--- src/rtl/transient_network_ctrl.sv ---
// transient_network_ctrl: FSM-driven power-transient generator.
// N_BANKS banks of BANK_SIZE toggle flops are clock-enabled in bursts (on_cycles high,
// off_cycles gap, n_pulses bursts per trigger) so that a neighbouring TDC sensor can
// observe the resulting supply droop. The yes[] output exposes the last flop of each
// bank so that synthesis keeps every bank alive.
// Optional feature: define TNET_RAMP_EN for a soft ramp, where bank b is enabled b
// cycles after each burst starts. Default build: TNET_RAMP_EN undefined, and all
// selected banks switch on in the same cycle.
module transient_network_ctrl #(
  parameter int N_BANKS   = 8,
  parameter int BANK_SIZE = 100,
  parameter int CNT_W     = 16
) (
  input  logic               clk,
  input  logic               rst_n,
  input  logic               start,
  input  logic               trigger,
  input  logic               abort,
  input  logic [N_BANKS-1:0] bank_mask,
  input  logic [CNT_W-1:0]   on_cycles,
  input  logic [CNT_W-1:0]   off_cycles,
  input  logic [CNT_W-1:0]   n_pulses,
  output logic               busy,
  output logic               done,
  output logic               burst_active,
  output logic [CNT_W-1:0]   pulse_cnt,
  output logic [N_BANKS-1:0] yes
);

  typedef enum logic [2:0] {S_IDLE, S_ARMED, S_BURST, S_GAP, S_DONE} state_t;

  state_t             state_q, state_d;
  logic [CNT_W-1:0]   cnt_q, cnt_d;
  logic [CNT_W-1:0]   pulse_cnt_q, pulse_cnt_d;
  logic [CNT_W-1:0]   on_q, on_d, off_q, off_d, n_q, n_d;
  logic [N_BANKS-1:0] mask_q, mask_d;
  logic               busy_q, busy_d, done_q, done_d, active_q, active_d;
  logic               sync1_q, sync2_q, prev_q, trig_rise_s;
  logic [CNT_W-1:0]   pulse_next_s;
  logic [N_BANKS-1:0] ce_s;
  logic [BANK_SIZE-1:0] bank_q [N_BANKS];
  logic [BANK_SIZE-1:0] bank_d [N_BANKS];

  // Trigger synchroniser; resets to 1 so a trigger held high through reset is not an edge.
  always_ff @(posedge clk or negedge rst_n) begin
    if (!rst_n) begin
      sync1_q <= 1'b1;
      sync2_q <= 1'b1;
      prev_q  <= 1'b1;
    end else begin
      sync1_q <= trigger;
      sync2_q <= sync1_q;
      prev_q  <= sync2_q;
    end
  end

  assign trig_rise_s  = sync2_q & ~prev_q;
  assign pulse_next_s = pulse_cnt_q + CNT_W'(1);

  // Next-state, counter and registered-output computation for the burst sequencer.
  always_comb begin
    state_d     = state_q;
    cnt_d       = cnt_q;
    pulse_cnt_d = pulse_cnt_q;
    on_d        = on_q;
    off_d       = off_q;
    n_d         = n_q;
    mask_d      = mask_q;
    if (abort) begin
      state_d = S_IDLE;
      cnt_d   = '0;
    end else begin
      case (state_q)
        S_IDLE: begin
          if (start) begin
            on_d        = on_cycles;
            off_d       = off_cycles;
            n_d         = n_pulses;
            mask_d      = bank_mask;
            pulse_cnt_d = '0;
            state_d     = S_ARMED;
          end else begin
            state_d = S_IDLE;
          end
        end
        S_ARMED: begin
          if (trig_rise_s) begin
            cnt_d = '0;
            if ((on_q == '0) || (n_q == '0)) state_d = S_DONE;
            else                             state_d = S_BURST;
          end else begin
            state_d = S_ARMED;
          end
        end
        S_BURST: begin
          if (cnt_q == (on_q - CNT_W'(1))) begin
            cnt_d       = '0;
            pulse_cnt_d = pulse_next_s;
            if (pulse_next_s == n_q)   state_d = S_DONE;
            else if (off_q == '0)      state_d = S_BURST;
            else                       state_d = S_GAP;
          end else begin
            cnt_d = cnt_q + CNT_W'(1);
          end
        end
        S_GAP: begin
          if (cnt_q == (off_q - CNT_W'(1))) begin
            cnt_d   = '0;
            state_d = S_BURST;
          end else begin
            cnt_d = cnt_q + CNT_W'(1);
          end
        end
        S_DONE:  state_d = S_IDLE;
        default: state_d = S_IDLE;
      endcase
    end
    busy_d   = (state_d == S_ARMED) || (state_d == S_BURST) || (state_d == S_GAP);
    active_d = (state_d == S_BURST);
    done_d   = (state_d == S_DONE);
  end

  // Sequencer state, latched configuration and registered status outputs.
  always_ff @(posedge clk or negedge rst_n) begin
    if (!rst_n) begin
      state_q     <= S_IDLE;
      cnt_q       <= '0;
      pulse_cnt_q <= '0;
      on_q        <= '0;
      off_q       <= '0;
      n_q         <= '0;
      mask_q      <= '0;
      busy_q      <= 1'b0;
      done_q      <= 1'b0;
      active_q    <= 1'b0;
    end else begin
      state_q     <= state_d;
      cnt_q       <= cnt_d;
      pulse_cnt_q <= pulse_cnt_d;
      on_q        <= on_d;
      off_q       <= off_d;
      n_q         <= n_d;
      mask_q      <= mask_d;
      busy_q      <= busy_d;
      done_q      <= done_d;
      active_q    <= active_d;
    end
  end

`ifdef TNET_RAMP_EN
  logic [N_BANKS-2:0] ramp_q, ramp_d;
  logic               first_s;

  // cnt_q is zero only on the first cycle of each burst, which restarts the ramp.
  assign first_s = (state_q == S_BURST) && (cnt_q == '0);

  // Ramp chain: stage k enables bank k+1 one cycle after bank k.
  always_comb begin
    ramp_d    = '0;
    ramp_d[0] = active_q;
    for (int k = 1; k < N_BANKS - 1; k++) begin
      ramp_d[k] = ramp_q[k-1] & active_q & ~first_s;
    end
  end

  // Ramp stage registers.
  always_ff @(posedge clk or negedge rst_n) begin
    if (!rst_n) ramp_q <= '0;
    else        ramp_q <= ramp_d;
  end

  // Bank enables: bank 0 immediately, later banks from the ramp chain, all cut when the burst ends.
  always_comb begin
    ce_s    = '0;
    ce_s[0] = active_q & mask_q[0];
    for (int b = 1; b < N_BANKS; b++) begin
      ce_s[b] = ramp_q[b-1] & active_q & ~first_s & mask_q[b];
    end
  end
`else
  // Every selected bank switches in the same cycle for maximum di/dt.
  always_comb begin
    ce_s = {N_BANKS{active_q}} & mask_q;
  end
`endif

  // Toggle-bank next value: every flop in an enabled bank inverts.
  always_comb begin
    for (int b = 0; b < N_BANKS; b++) begin
      bank_d[b] = ce_s[b] ? ~bank_q[b] : bank_q[b];
    end
  end

  // Toggle-bank registers; async reset clears them even mid-burst.
  always_ff @(posedge clk or negedge rst_n) begin
    if (!rst_n) begin
      for (int b = 0; b < N_BANKS; b++) bank_q[b] <= '0;
    end else begin
      for (int b = 0; b < N_BANKS; b++) bank_q[b] <= bank_d[b];
    end
  end

  // Expose the last flop of each bank.
  always_comb begin
    for (int b = 0; b < N_BANKS; b++) yes[b] = bank_q[b][BANK_SIZE-1];
  end

  assign busy         = busy_q;
  assign done         = done_q;
  assign burst_active = active_q;
  assign pulse_cnt    = pulse_cnt_q;

endmodule

--- config.mk ---
export PLATFORM = asap7
export DESIGN_NAME = transient_network_ctrl
export DESIGN_NICKNAME = d
export VERILOG_FILES = /design/src/rtl/transient_network_ctrl.sv
export SDC_FILE = /design/constraint.sdc
export NUM_CORES = 1
export LEC_CHECK = 0
export BUFFER_PORTS_ARGS = -buffer_cell BUFx2_ASAP7_75t_R
export CORE_MARGIN = 0.5
export CORE_UTILIZATION = 59
export CORNER = BC
export DETAILED_ROUTE_END_ITERATION = 8
export PLACE_DENSITY = 0.82
export SLEW_MARGIN = 40
export SYNTH_ARGS = -nofsm -noshare
export SYNTH_HDL_FRONTEND = slang
export SYNTH_SLANG_ARGS = --single-unit
--- constraint.sdc ---
# times in ps, capacitances in fF
create_clock -name clk -period 400 [get_ports clk]
set_input_delay 40 -clock clk [delete_from_list [all_inputs] [get_ports clk]]
set_output_delay 40 -clock clk [all_outputs]
set_load 2 [all_outputs]
==> results.txt, run 1 <==
For this run, asynchronously set or reset flops after synthesis account for 100%. The max-slew violation total from the final report is 0. The global-route congestion overflow total is 0. The layout filler cell count came out at 759. The congestion estimate from routability-driven global placement came to 0.593. The detail route stage leaves a number of antenna-violating nets equal to 0. After clock tree synthesis, the setup repair step added 0 buffers. The growth of design area from synthesis to finish is 18.6%.

The fraction of the cycle the final worst path needs is 84.1%. The final layout contains routed wiring with a total length of 1.82 mm. The post-detailed-placement half-perimeter wirelength came out at 1.35 mm. The largest net degree at the start of global routing came out at 70.

The post-synthesis share of cell area spent on and, or, nand and nor gates is 23.7%. The number of design-rule violations left by the first detailed-router iteration came out at 149. The sequential fraction of the synthesis area is 42.8%.

The reported leakage power came out at 54.6 nW. The dominant delay contributor by cell family on the critical path is simple AND/OR/NAND/NOR gates. The combinational family with the most area after synthesis is simple AND/OR/NAND/NOR gates. The total track usage is 12.9%. The library cell used most frequently in the layout, excluding fill and tap cells, is BUFx2.

The critical-path maximum fanout is 8. The synthesized cell area is 92.1 um^2. The total negative slack for setup checks came out at 0 ps. From bottom edge to top edge, the die measures 13.5 um. The multi-input combinational cells in the finished layout cover a total of 47.6 um^2. The die footprint came out at 182 um^2. The sort of element at the end of the critical path is a flip-flop.

The largest buffer count on any clock path is 2. The number of clock buffers added by TritonCTS is 9. The signal on the critical path passes through OR5x1, OR3x2, OR5x1, XNOR2x2, XOR2x2, AND4x1, AND3x1, OA21x2, AND2x4. The mean instance size in the synthesized netlist came out at 0.145 um^2. The data arrival time of the critical path is 374 ps. The total iterations of the first detailed-routing run came out at 3. The row count is 46. The number of clock sinks came out at 104. The master cell of the clock root buffer is BUFx4. Across the whole layout, storage elements account for 39.4 um^2. The clock insertion delay at the later pin of the skew report came out at 51 ps. In this design, the critical path's most frequently occurring cell is OR5x1.

CTS built an H-tree with a depth of 3. The run finished with clean final reports. The clock transition at the register clock pins on the worst setup and hold paths after CTS came out at 23 ps. The DRC violation count after routing is 0. The data required time at the worst endpoint came out at 438 ps. The final core utilization is 70.8%. The slowest stage of the critical path belongs to the cell DFFASRHQNx1. The synthesized-area fraction occupied by ao, oa, aoi and oai cells came out at 16.7%.

For this block, the via count after detailed routing is 6766. For the pin with the worst max-slew slack, the measured transition is 158 ps. The worst path needs 337 ps of the cycle, external delays included. The synthesized netlist contains 44 unique library cells. The post-synthesis share of cell area spent on full adders, half adders and majority gates came out at 0.285%. TritonCTS built the clock tree. The die width came out at 13.5 um. The number of global-route vias before repair was 6382. The longest individual stage delay on the worst path came out at 61 ps. The total inserted antenna cells came out at 0. The share of post-route cells with drive strength above 1 is 35.2%. The via density per instance is 7.06.

The number of endpoints failing setup at the final stage is 0. The xor and xnor area share after synthesis is 10.8%. The total buffers and inverters traversed by the critical path is 0. The first-pass GRT wire length came out at 2.99 mm. The wire length per cell after detailed routing came out at 1.90 um. The top-level I/O count came out at 88. The most used flip-flop cell after synthesis is DFFASRHQNx1. The synthesized instance count is 635.

The classification of the worst-slack hold path is in2reg. The total design power came out at 1.34 mW. The post-synthesis sequential element count is 104. The type of element launching the critical path is a flip-flop.

Max-cap violations in this run came to 0. The type of the setup path with the least slack is reg2reg. The achievable frequency is 2970 MHz. The final net count came out at 923. Setup repair after global routing left no endpoint under its margin. The number of warnings reported in the yosys synthesis log is 1. Leaving out fill and tap cells, the most frequent cells in the layout are BUFx2 (135), DFFASRHQNx1 (104), TIEHIx1 (104). The number of hold violations in the final report came out at 0. The core area came out at 154 um^2. Headroom to the max-slew limit came out at 50.8%. The worst supply voltage drop on vdd is 0.00385 V. The number of port buffers came out at 87. The initial core utilization came out at 59.7%. The post-route clock skew is 4.23 ps. The power per standard cell area is 12200 nW/um^2.
-- cells in the mapped netlist (all sizes together), types with 17 or more instances --
| master | n | share of area [%] |
|---|---|---|
| DFFASRHQN | 104 | 43 |
| AO21 | 81 | 7.7 |
| XNOR2 | 48 | 8.4 |
| BUF | 26 | 2.5 |
| AND4 | 19 | 2.2 |
| OAI21 | 17 | 2.2 |
| NOR2 | 62 | 5.9 |
| AND3 | 29 | 2.8 |
| NAND2 | 22 | 2.1 |
| INV | 66 | 3.2 |
| OR3 | 18 | 1.8 |
| AND2 | 29 | 2.8 |
-- worst paths after layout --
kind | start | end | slack, ps | depth (start not counted)
setup / recovery | pulse_cnt[4] | burst_active | 63 | 9
hold / removal | abort | busy | 2 | 2
setup reg to reg | pulse_cnt[4] | burst_active | 63 | 9
hold reg to reg | sync1_q | sync2_q | 31 | 1
max in group asynchronous | rst_n | cnt_q[14] | 285 | 2
min in group asynchronous | rst_n | busy | 9 | 1
-- report_power, final --
group          leakage [nW]  switching (mW)  total [mW]  internal (mW)
registers              11.4           0.126       0.562          0.436
logic                  41.8           0.232       0.551          0.319
clock network          1.34           0.132       0.224         0.0913
total                  54.6           0.491        1.34          0.846
-- flip-flops by register name, indices dropped and copies added, names as in the netlist --
| name | flops |
|---|---|
| sync1_q | 1 |
| n_q | 16 |
| done | 1 |
| pulse_cnt | 16 |
| prev_q | 1 |
| burst_active | 1 |
| sync2_q | 1 |
| busy | 1 |
| off_q | 16 |
| on_q | 16 |
| state_q | 2 |
| mask_q | 8 |
| yes | 8 |
| cnt_q | 16 |
-- logic make-up (layout without fill, tap and decap cells) --
kind of cell	Yosys count	in the layout
flops	104	104
other cells	1	104
compound gates	147	147
xor+xnor	62	62
buf+inv	92	221
fa+ha+maj	2	2
simple gates	227	227
-- per-stage QoR --
| stage | setup WS [ps] | hold slack, ps | std cells | cell area, um^2 |
|---|---|---|---|---|
| floorplan | 84.6 | 14.2 | 738 | 96.7 |
| global placement | 76.6 | 32.1 | 896 | 104 |
| detailed placement | 69.9 | 31.6 | 896 | 104 |
| CTS | 65.6 | 0.122 | 953 | 109 |
| global route | 59.2 | 0.305 | 959 | 109 |
| finish | 63.4 | 2.44 | 959 | 109 |
-- cell type report --
| class | count | area share, % |
|---|---|---|
| Clock buffer | 12 | 1.28 |
| Clock inverter | 4 | 0.294 |
| Inverter | 66 | 2.67 |
| Multi-Input combinational cell | 438 | 43.6 |
| Sequential cell | 104 | 36.1 |
| Tap cell | 92 | 2.46 |
| Tie cell | 104 | 4.16 |
| Timing Repair Buffer | 139 | 9.45 |
-- metal layers --
metal	part of all wire, %	vias up	wire length [um]	track usage (%)
M6	0	0	0	0
M5	3.9	0	71	4.86
M2	34	3703	625	29.5
M7	0	-	0	0
M4	9.3	85	169	2.12
M3	52	456	954	26.6
M1	-	2522	-	-
-- repair_timing --
action / 4_1_cts / 5_1_grt
endpoints found under the hold margin: 40 / 6
resized for setup: 0 / 0
hold buffers: 41 / 6
No activity file was read; power rests on OpenSTA's default activity.
==> run 2, diff against run 1 <==
==> constraint.sdc (replaced) <==
# times in ps, capacitances in fF
create_clock -name clk -period 330 [get_ports clk]
set_input_delay 33 -clock clk [delete_from_list [all_inputs] [get_ports clk]]
set_output_delay 33 -clock clk [all_outputs]
set_load 2 [all_outputs]
==> run 2 against run 1 <==
  * Sequential power up 18%
  * Non-clock buffer count up 27
  * Worst setup slack worse by 50 ps
==> results.txt, run 2 (same netlist as run 1, synthesis figures left out) <==
Setup repair after global routing left no endpoint under its margin. The max-slew violation total from the final report came out at 0 (unchanged). The worst supply voltage drop on vdd came to 0.00437 V (+14%). The CTS tree is built.

The top cell types in the final layout, fill and taps aside, are BUFx2 (141), DFFASRHQNx1 (104), TIEHIx1 (104). The DRC violation count after routing is 0 (unchanged). The power per standard cell area is 14600 nW/um^2 (+19%).

The number of endpoints failing setup at the final stage is 0 (unchanged). The vertical extent of the die came out at 13.5 um (unchanged). The clock transition at the register clock pins on the worst setup and hold paths after CTS is 23 ps (about the same). The fraction of the cycle the final worst path needs was 95.9% (+12 points). The total iterations of the first detailed-routing run was 4 (+1). The global-route congestion overflow total came out at 0 (unchanged). The wire length reported by the detailed router is 1.83 mm (+0.77%). The die width is 13.5 um (unchanged).

The worst slew slack as a fraction of its limit was 60.1% (+9.4 points). The master cell of the clock root buffer is BUFx4. The number of port buffers is 87 (unchanged). The combinational share of power was 43.4% (+2.2 points). The total buffers and inverters traversed by the critical path is 0 (unchanged). The max capacitance violation total is 0 (unchanged). The core area came out at 154 um^2 (unchanged). The number of hold violations in the final report was 0 (unchanged).

The number of vias after detailed routing came to 6804 (+0.56%). The number of global-route vias before repair came out at 6386 (+0.063%). The data arrival time of the critical path was 354 ps (-20 ps). The first-pass GRT wire length is 2.96 mm (-0.87%).

The row count was 46 (unchanged). The fraction of power consumed by the clock network is 16.0% (-0.7 points). The share of post-route cells with drive strength above 1 came out at 37.1% (+2.0 points). The footprint of the multi-input gates came out at 47.6 um^2 (unchanged). The CTS H-tree depth is 3 (unchanged). The proportion of total power due to net switching came out at 36.7% (about the same). The pin slew with the least headroom to its limit came out at 128 ps (-29.9 ps). The final net count came out at 950 (+2.9%).

The internal power contribution is 1.03 mW (+22%). The initial core utilization came out at 59.7% (unchanged). The total inserted antenna cells was 0 (unchanged). The number of CTS-inserted buffers came out at 9 (unchanged).

By instance count, the cell type seen most on the critical path is AND5x2. The wire length per cell after detailed routing came out at 1.86 um (-2.0%). The via density per instance was 6.90 (-2.2%). The total track usage was 12.7% (-0.16 points). The register area is 39.4 um^2 (unchanged). The total negative slack for setup checks came out at 0 ps (unchanged).

The dominant delay contributor by cell family on the critical path is simple AND/OR/NAND/NOR gates. The final core utilization is 72.5% (+1.7 points). The worst setup path is of the reg2reg kind. The achievable frequency came to 3160 MHz (+6.3%). The placer congestion estimate came to 0.583 (-1.7%). The flow ran to the end, and the final reports show no timing, DRC or antenna violations. The critical-path maximum fanout came out at 17 (+9). The min-delay analysis places its worst path in the category in2reg. The most common library cell in the layout ignoring fill and taps is BUFx2. The sort of element at the end of the critical path is a flip-flop.

The largest net degree at the start of global routing is 55 (-21%). The largest buffer count on any clock path came out at 2 (unchanged). The switching power total is 0.599 mW (+22%). The post-detailed-placement half-perimeter wirelength was 1.38 mm (+2.6%). The reported leakage power came out at 57.6 nW (+5.3%). The die footprint is 182 um^2 (unchanged).

The post-route clock skew is 4.12 ps (-0.116 ps). Walking the worst path, the cells encountered are AND5x2, AND5x2, OR3x1, AND5x1, AND5x2, AND3x2, AND5x1, AO21x1. The count of cells resized by post-cts repair came to 0 (unchanged). Compared with the post-synthesis result, the final layout area differs by 21.4%.

The data required time at the worst endpoint came to 367 ps (-70 ps). The number of clock sinks was 104 (unchanged). The clock insertion delay at the later pin of the skew report is 51 ps (about the same). STA classifies the critical path startpoint as a flip-flop. The critical path's slowest cell is DFFASRHQNx1. The final critical delay including setup and external delays came out at 317 ps (-20.0 ps). The layout filler cell count came out at 761 (+0.26%). The sequential cell fraction of total power was 40.6% (-1.5 points). The longest individual stage delay on the worst path was 53 ps (-8 ps).

The number of nets with antenna violations after routing is 0 (unchanged). The number of design-rule violations left by the first detailed-router iteration came to 193 (+30%). The top-level I/O count came out at 88 (unchanged). The total design power came to 1.63 mW (+22%).
[run 2: per-layer routing]
metal | routed length [um] | global-route usage (%)
M7 | 0 | 0
M6 | 0 | 0
M5 | 61 | 3.80
M4 | 164 | 2.17
M3 | 976 | 26.8
M2 | 632 | 29.4
[run 2: worst min-delay path, cell delays in order]
cell and delay, ps:
BUFx2 10, BUFx2 12, BUFx2 12
[run 2: path summary, 6_finish.rpt]
path,from,to,slack [ps],depth (start not counted)
hold / removal,trigger,sync1_q,3,3
min in group asynchronous,rst_n,sync1_q,11,4
setup / recovery,on_q[4],pulse_cnt[10],13,8
setup reg to reg,on_q[4],pulse_cnt[10],13,8
max in group asynchronous,rst_n,pulse_cnt[3],216,7
hold reg to reg,sync1_q,sync2_q,33,1
[run 2: layout make-up]
type / instances / share of cell area (%)
multi-input cells: 438 / 42.6
flip-flops and latches: 104 / 35.3
repair buffers: 166 / 11.6
tie cells: 104 / 4.07
inverters: 66 / 2.61
well taps: 92 / 2.40
clock buffers: 12 / 1.16
clock inverters: 4 / 0.300
[run 2: metrics by stage]
step | cells | worst slack, ps | hold slack [ps] | instance area [um^2]
after floorplan | 738 | 14.6 | 7.21 | 96.7
after global placement | 916 | 24.9 | 31.9 | 106
after detailed placement | 916 | 20.4 | 31.9 | 106
after CTS | 980 | 16.2 | 2.30 | 111
after global routing | 986 | 7.79 | 0.534 | 112
final | 986 | 13.5 | 3.41 | 112
[run 2: power by group through the flow]
stage | combinational [mW] | sequential, mW | clock, mW
after global routing | 0.736 | 0.671 | 0.278
after floorplan | 0.593 | 0.656 | 0
final | 0.709 | 0.663 | 0.262
after global placement | 0.675 | 0.671 | 0
after CTS | 0.702 | 0.663 | 0.263
after detailed placement | 0.686 | 0.674 | 0
[run 2: repair_timing]
item	in CTS	in global routing
hold endpoints to repair	49	15
setup buffers	0	0
hold buffers	48	4
==> run 3, diff against run 2 <==
--- a/config.mk
+++ b/config.mk
@@ -7,10 +7,10 @@
 export LEC_CHECK = 0
 export BUFFER_PORTS_ARGS = -buffer_cell BUFx2_ASAP7_75t_R
 export CORE_MARGIN = 0.5
-export CORE_UTILIZATION = 59
+export CORE_UTILIZATION = 53
 export CORNER = BC
 export DETAILED_ROUTE_END_ITERATION = 8
-export PLACE_DENSITY = 0.82
+export PLACE_DENSITY = 0.78
 export SLEW_MARGIN = 40
 export SYNTH_ARGS = -nofsm -noshare
 export SYNTH_HDL_FRONTEND = slang
==> constraint.sdc (replaced) <==
# times in ps, capacitances in fF
create_clock -name clk -period 280 [get_ports clk]
set_input_delay 28 -clock clk [delete_from_list [all_inputs] [get_ports clk]]
set_output_delay 28 -clock clk [all_outputs]
set_load 2 [all_outputs]
==> run 3 against run 2 <==
  * The run now ends with negative setup slack unresolved
  * Total power rose by 24%
  * Maximum frequency rose by 9.2%
  * Via count rose by 6.7%
  * Cell count rose by 10%
  * Routed wire length rose by 6.9%
  * Non-clock buffer count rose by 98
  * Flip-flop and latch count did not move
  * Sequential share of layout area fell by 2.6 points
  * Clock skew rose by 1.2 ps
  * Global-route usage fell by 0.28 points
  * Critical path depth rose by 2
  * Worst hold slack got worse by 0.87 ps
  * Largest power group unchanged
==> results.txt, run 3 (same netlist as run 1, synthesis figures left out) <==
The vertical extent of the die came out at 14.2 um (+5.1%). The register-to-register setup slack came out at -10 ps (-23 ps). The first-pass GRT wire length came out at 3.19 mm (+7.5%). The data required time at the worst endpoint was 327 ps (-41 ps). The worst setup path is launched from a flip-flop. The achievable frequency came out at 3450 MHz (+9.2%). The core area was 170 um^2 (+10%).

The number of clock sinks is 104 (unchanged). The fraction of power consumed by the clock network came out at 16.3% (+0.3 points). The die width came out at 14.2 um (+5.1%). The cell that appears most often on the critical path is AND5x2. The post-route non-filler standard cell count came out at 1088 (+10%). Setup repair after global routing could not meet its margin everywhere.

The final critical delay including setup and external delays came out at 290 ps (-26.6 ps). The largest buffer count on any clock path came to 2 (unchanged). The number of global-route vias before repair is 6831 (+7.0%). The depth of the critical timing path with buffers and inverters included came out at 10 (+2). Relative to the synthesized area, the layout overhead comes to 31.2%.

The switching power total is 0.737 mW (+23%). The final reports fail on negative setup slack. In this run the clock root is driven by a BUFx4. The DRC violation count after routing came to 0 (unchanged).

The proportion of total power due to net switching is 36.3% (-0.37 points). The worst setup path is captured at a flip-flop. The total iterations of the first detailed-routing run was 4 (unchanged).

The routed wire length on M4 came out at 179 um (+9.1%). The total negative slack for setup checks is -150 ps (-150 ps). The total design power came out at 2.03 mW (+24%). The initial core utilization is 54.2% (-5.6 points).

The top-level I/O count is 88 (unchanged). The max-slew violation total from the final report came out at 0 (unchanged). The startpoint identified for the worst register-to-register timing path is on_q[0]. The post-route clock skew came out at 5.32 ps (+1.20 ps). The internal power contribution is 1.29 mW (+25%). The fraction of the cycle the final worst path needs was 104% (+7.6 points). The data arrival time of the critical path is 337 ps (-17 ps). The final net count is 1048 (+10%). The logic depth of the worst register-to-register path came to 10 (+2). The CTS H-tree depth came out at 3 (unchanged). The wire length per cell after detailed routing is 1.80 um (-3.1%). The type of the setup path with the least slack is reg2reg. TritonCTS built the clock tree. The worst hold path belongs to the class in2reg. The M3 wire length came out at 1.02 mm (+4.1%). The total track usage came out at 12.4% (-0.28 points). The instance count after placement with tap cells included is 964 (+5.2%). The number of vias after detailed routing is 7260 (+6.7%). The combinational share of power came out at 46.2% (+2.8 points).

The wire length reported by the detailed router is 1.96 mm (+6.9%). The most critical setup path has its endpoint at cnt_q[14]. The number of CTS-inserted buffers came to 9 (unchanged).

The total inserted antenna cells is 0 (unchanged). The total routed wire length on the M2 layer was 714 um (+13%). The longest individual stage delay on the worst path is 54 ps (about the same). The largest individual stage delay along the critical path comes from the cell DFFASRHQNx1.

The layout filler cell count is 842 (+11%). The worst supply voltage drop on vdd is 0.00475 V (+8.6%). The post-detailed-placement half-perimeter wirelength is 1.46 mm (+5.3%). The top cell types in the final layout, fill and taps aside, are BUFx2 (193), DFFASRHQNx1 (104), TIEHIx1 (104). The share of post-route cells with drive strength above 1 is 43.8% (+6.6 points).

The number of hold violations in the final report is 0 (unchanged). The number of nets with antenna violations after routing is 0 (unchanged). The die footprint came out at 201 um^2 (+10%). The via density per instance is 6.67 (-3.3%). The placer congestion estimate came out at 0.575 (-1.4%).

The final core utilization came to 71.1% (-1.4 points). The number of design-rule violations left by the first detailed-router iteration was 172 (-11%). The number of endpoints failing setup at the final stage is 24 (+24). The worst slew slack as a fraction of its limit came out at 60.0% (-0.14 points).

The clock insertion delay at the later pin of the skew report came out at 52 ps (about the same). The reported leakage power came out at 66.5 nW (+16%). The power per standard cell area was 16800 nW/um^2 (+15%). The worst reg2reg path endpoint is cnt_q[14].

The most common library cell in the layout ignoring fill and taps is BUFx2. The minimum setup slack in the final design is -9.96 ps (-23.4 ps). The critical-path maximum fanout is 15 (-2). The dominant delay contributor by cell family on the critical path is simple AND/OR/NAND/NOR gates.

In this run the most critical hold path is launched from n_pulses[13]. The run finished, with violations left. The max capacitance violation total came out at 0 (unchanged). The pin slew with the least headroom to its limit is 128 ps (+0.444 ps). The global-route congestion overflow total came out at 0 (unchanged). Walking the worst path, the cells encountered are AND5x2, AND5x2, AO21x1, AND5x1, AND5x2, OR2x6, AND2x4, AOI21x1, BUFx6f, AND2x2. The sequential cell fraction of total power came out at 37.5% (-3.1 points).

The row count came out at 48 (+4.3%). The clock transition at the register clock pins on the worst setup and hold paths after CTS came out at 23 ps (about the same). The number of port buffers is 87 (unchanged). The largest net degree at the start of global routing came to 58 (+5.5%). In this run the worst setup path begins at on_q[0]. The total buffers and inverters traversed by the critical path is 1 (+1).
==> run 3: per-stage QoR <==
| step | worst slack, ps | instance area, um^2 | hold slack, ps |
|---|---|---|---|
| after CTS | -5.99 | 120 | 0.0156 |
| after detailed placement | -3.61 | 111 | 29.4 |
| after global routing | -12.8 | 121 | 0.280 |
| after floorplan | -30.1 | 97.5 | 2.21 |
| final | -9.96 | 121 | 2.55 |
| after global placement | -1.27 | 111 | 29.4 |
==> run 3: layout make-up <==
class | instances | area, um^2 | area share [%]
Inverter | 66 | 2.92 | 2.41
Tap cell | 96 | 2.80 | 2.32
Clock inverter | 5 | 0.467 | 0.386
Sequential cell | 104 | 39.4 | 32.6
Multi-Input combinational cell | 438 | 48.6 | 40.2
Clock buffer | 11 | 1.33 | 1.10
Tie cell | 104 | 4.55 | 3.76
Timing Repair Buffer | 264 | 20.8 | 17.2
==> run 3: worst min-delay path by stage <==
stage | cells past startpoint | to | slack, ps
2_1_floorplan | 0 | prev_q | 2
3_3_place_gp | 1 | sync1_q | 29
3_5_place_dp | 1 | sync1_q | 29
4_1_cts | 3 | on_q[12] | 0.02
5_1_grt | 3 | n_q[13] | 0.3
6_report | 3 | n_q[13] | 3
==> run 3: power groups by stage <==
stage               logic, mW  clock network (mW)  registers [mW]
floorplan               0.705                   0           0.773
global placement        0.881                   0           0.770
detailed placement      0.893                   0           0.774
CTS                     0.929               0.334           0.760
global route            0.975               0.350           0.771
finish                  0.938               0.331           0.761
==> run 3: repair_timing <==
action                                  in CTS  in global routing
pin swaps                                   10                  6
gates resized for setup                      2                  4
cloned                                       1                  0
hold endpoints to repair                    86                  5
hold buffers                               101                  5
endpoints found under the setup margin      24                 30
setup buffers                                1                  0
==> run 3: worst register-to-register path: cells and delay by family (launching register included) <==
family                 cells  stage delay [ps]
and+or+nand+nor            7              190
DFF                        1               54
AOI/OAI and AO/OA          2               25
buffers and inverters      1               18
==> run 3: per-layer routing <==
metal / up-vias / share of wire [%] / GRT usage (%)
M7: - / 0 / 0
M6: 0 / 0 / 0
M5: 2 / 2.6 / 2.88
M4: 63 / 9.1 / 1.95
M3: 455 / 52 / 26.1
M2: 3968 / 36 / 29.7
M1: 2772 / - / -
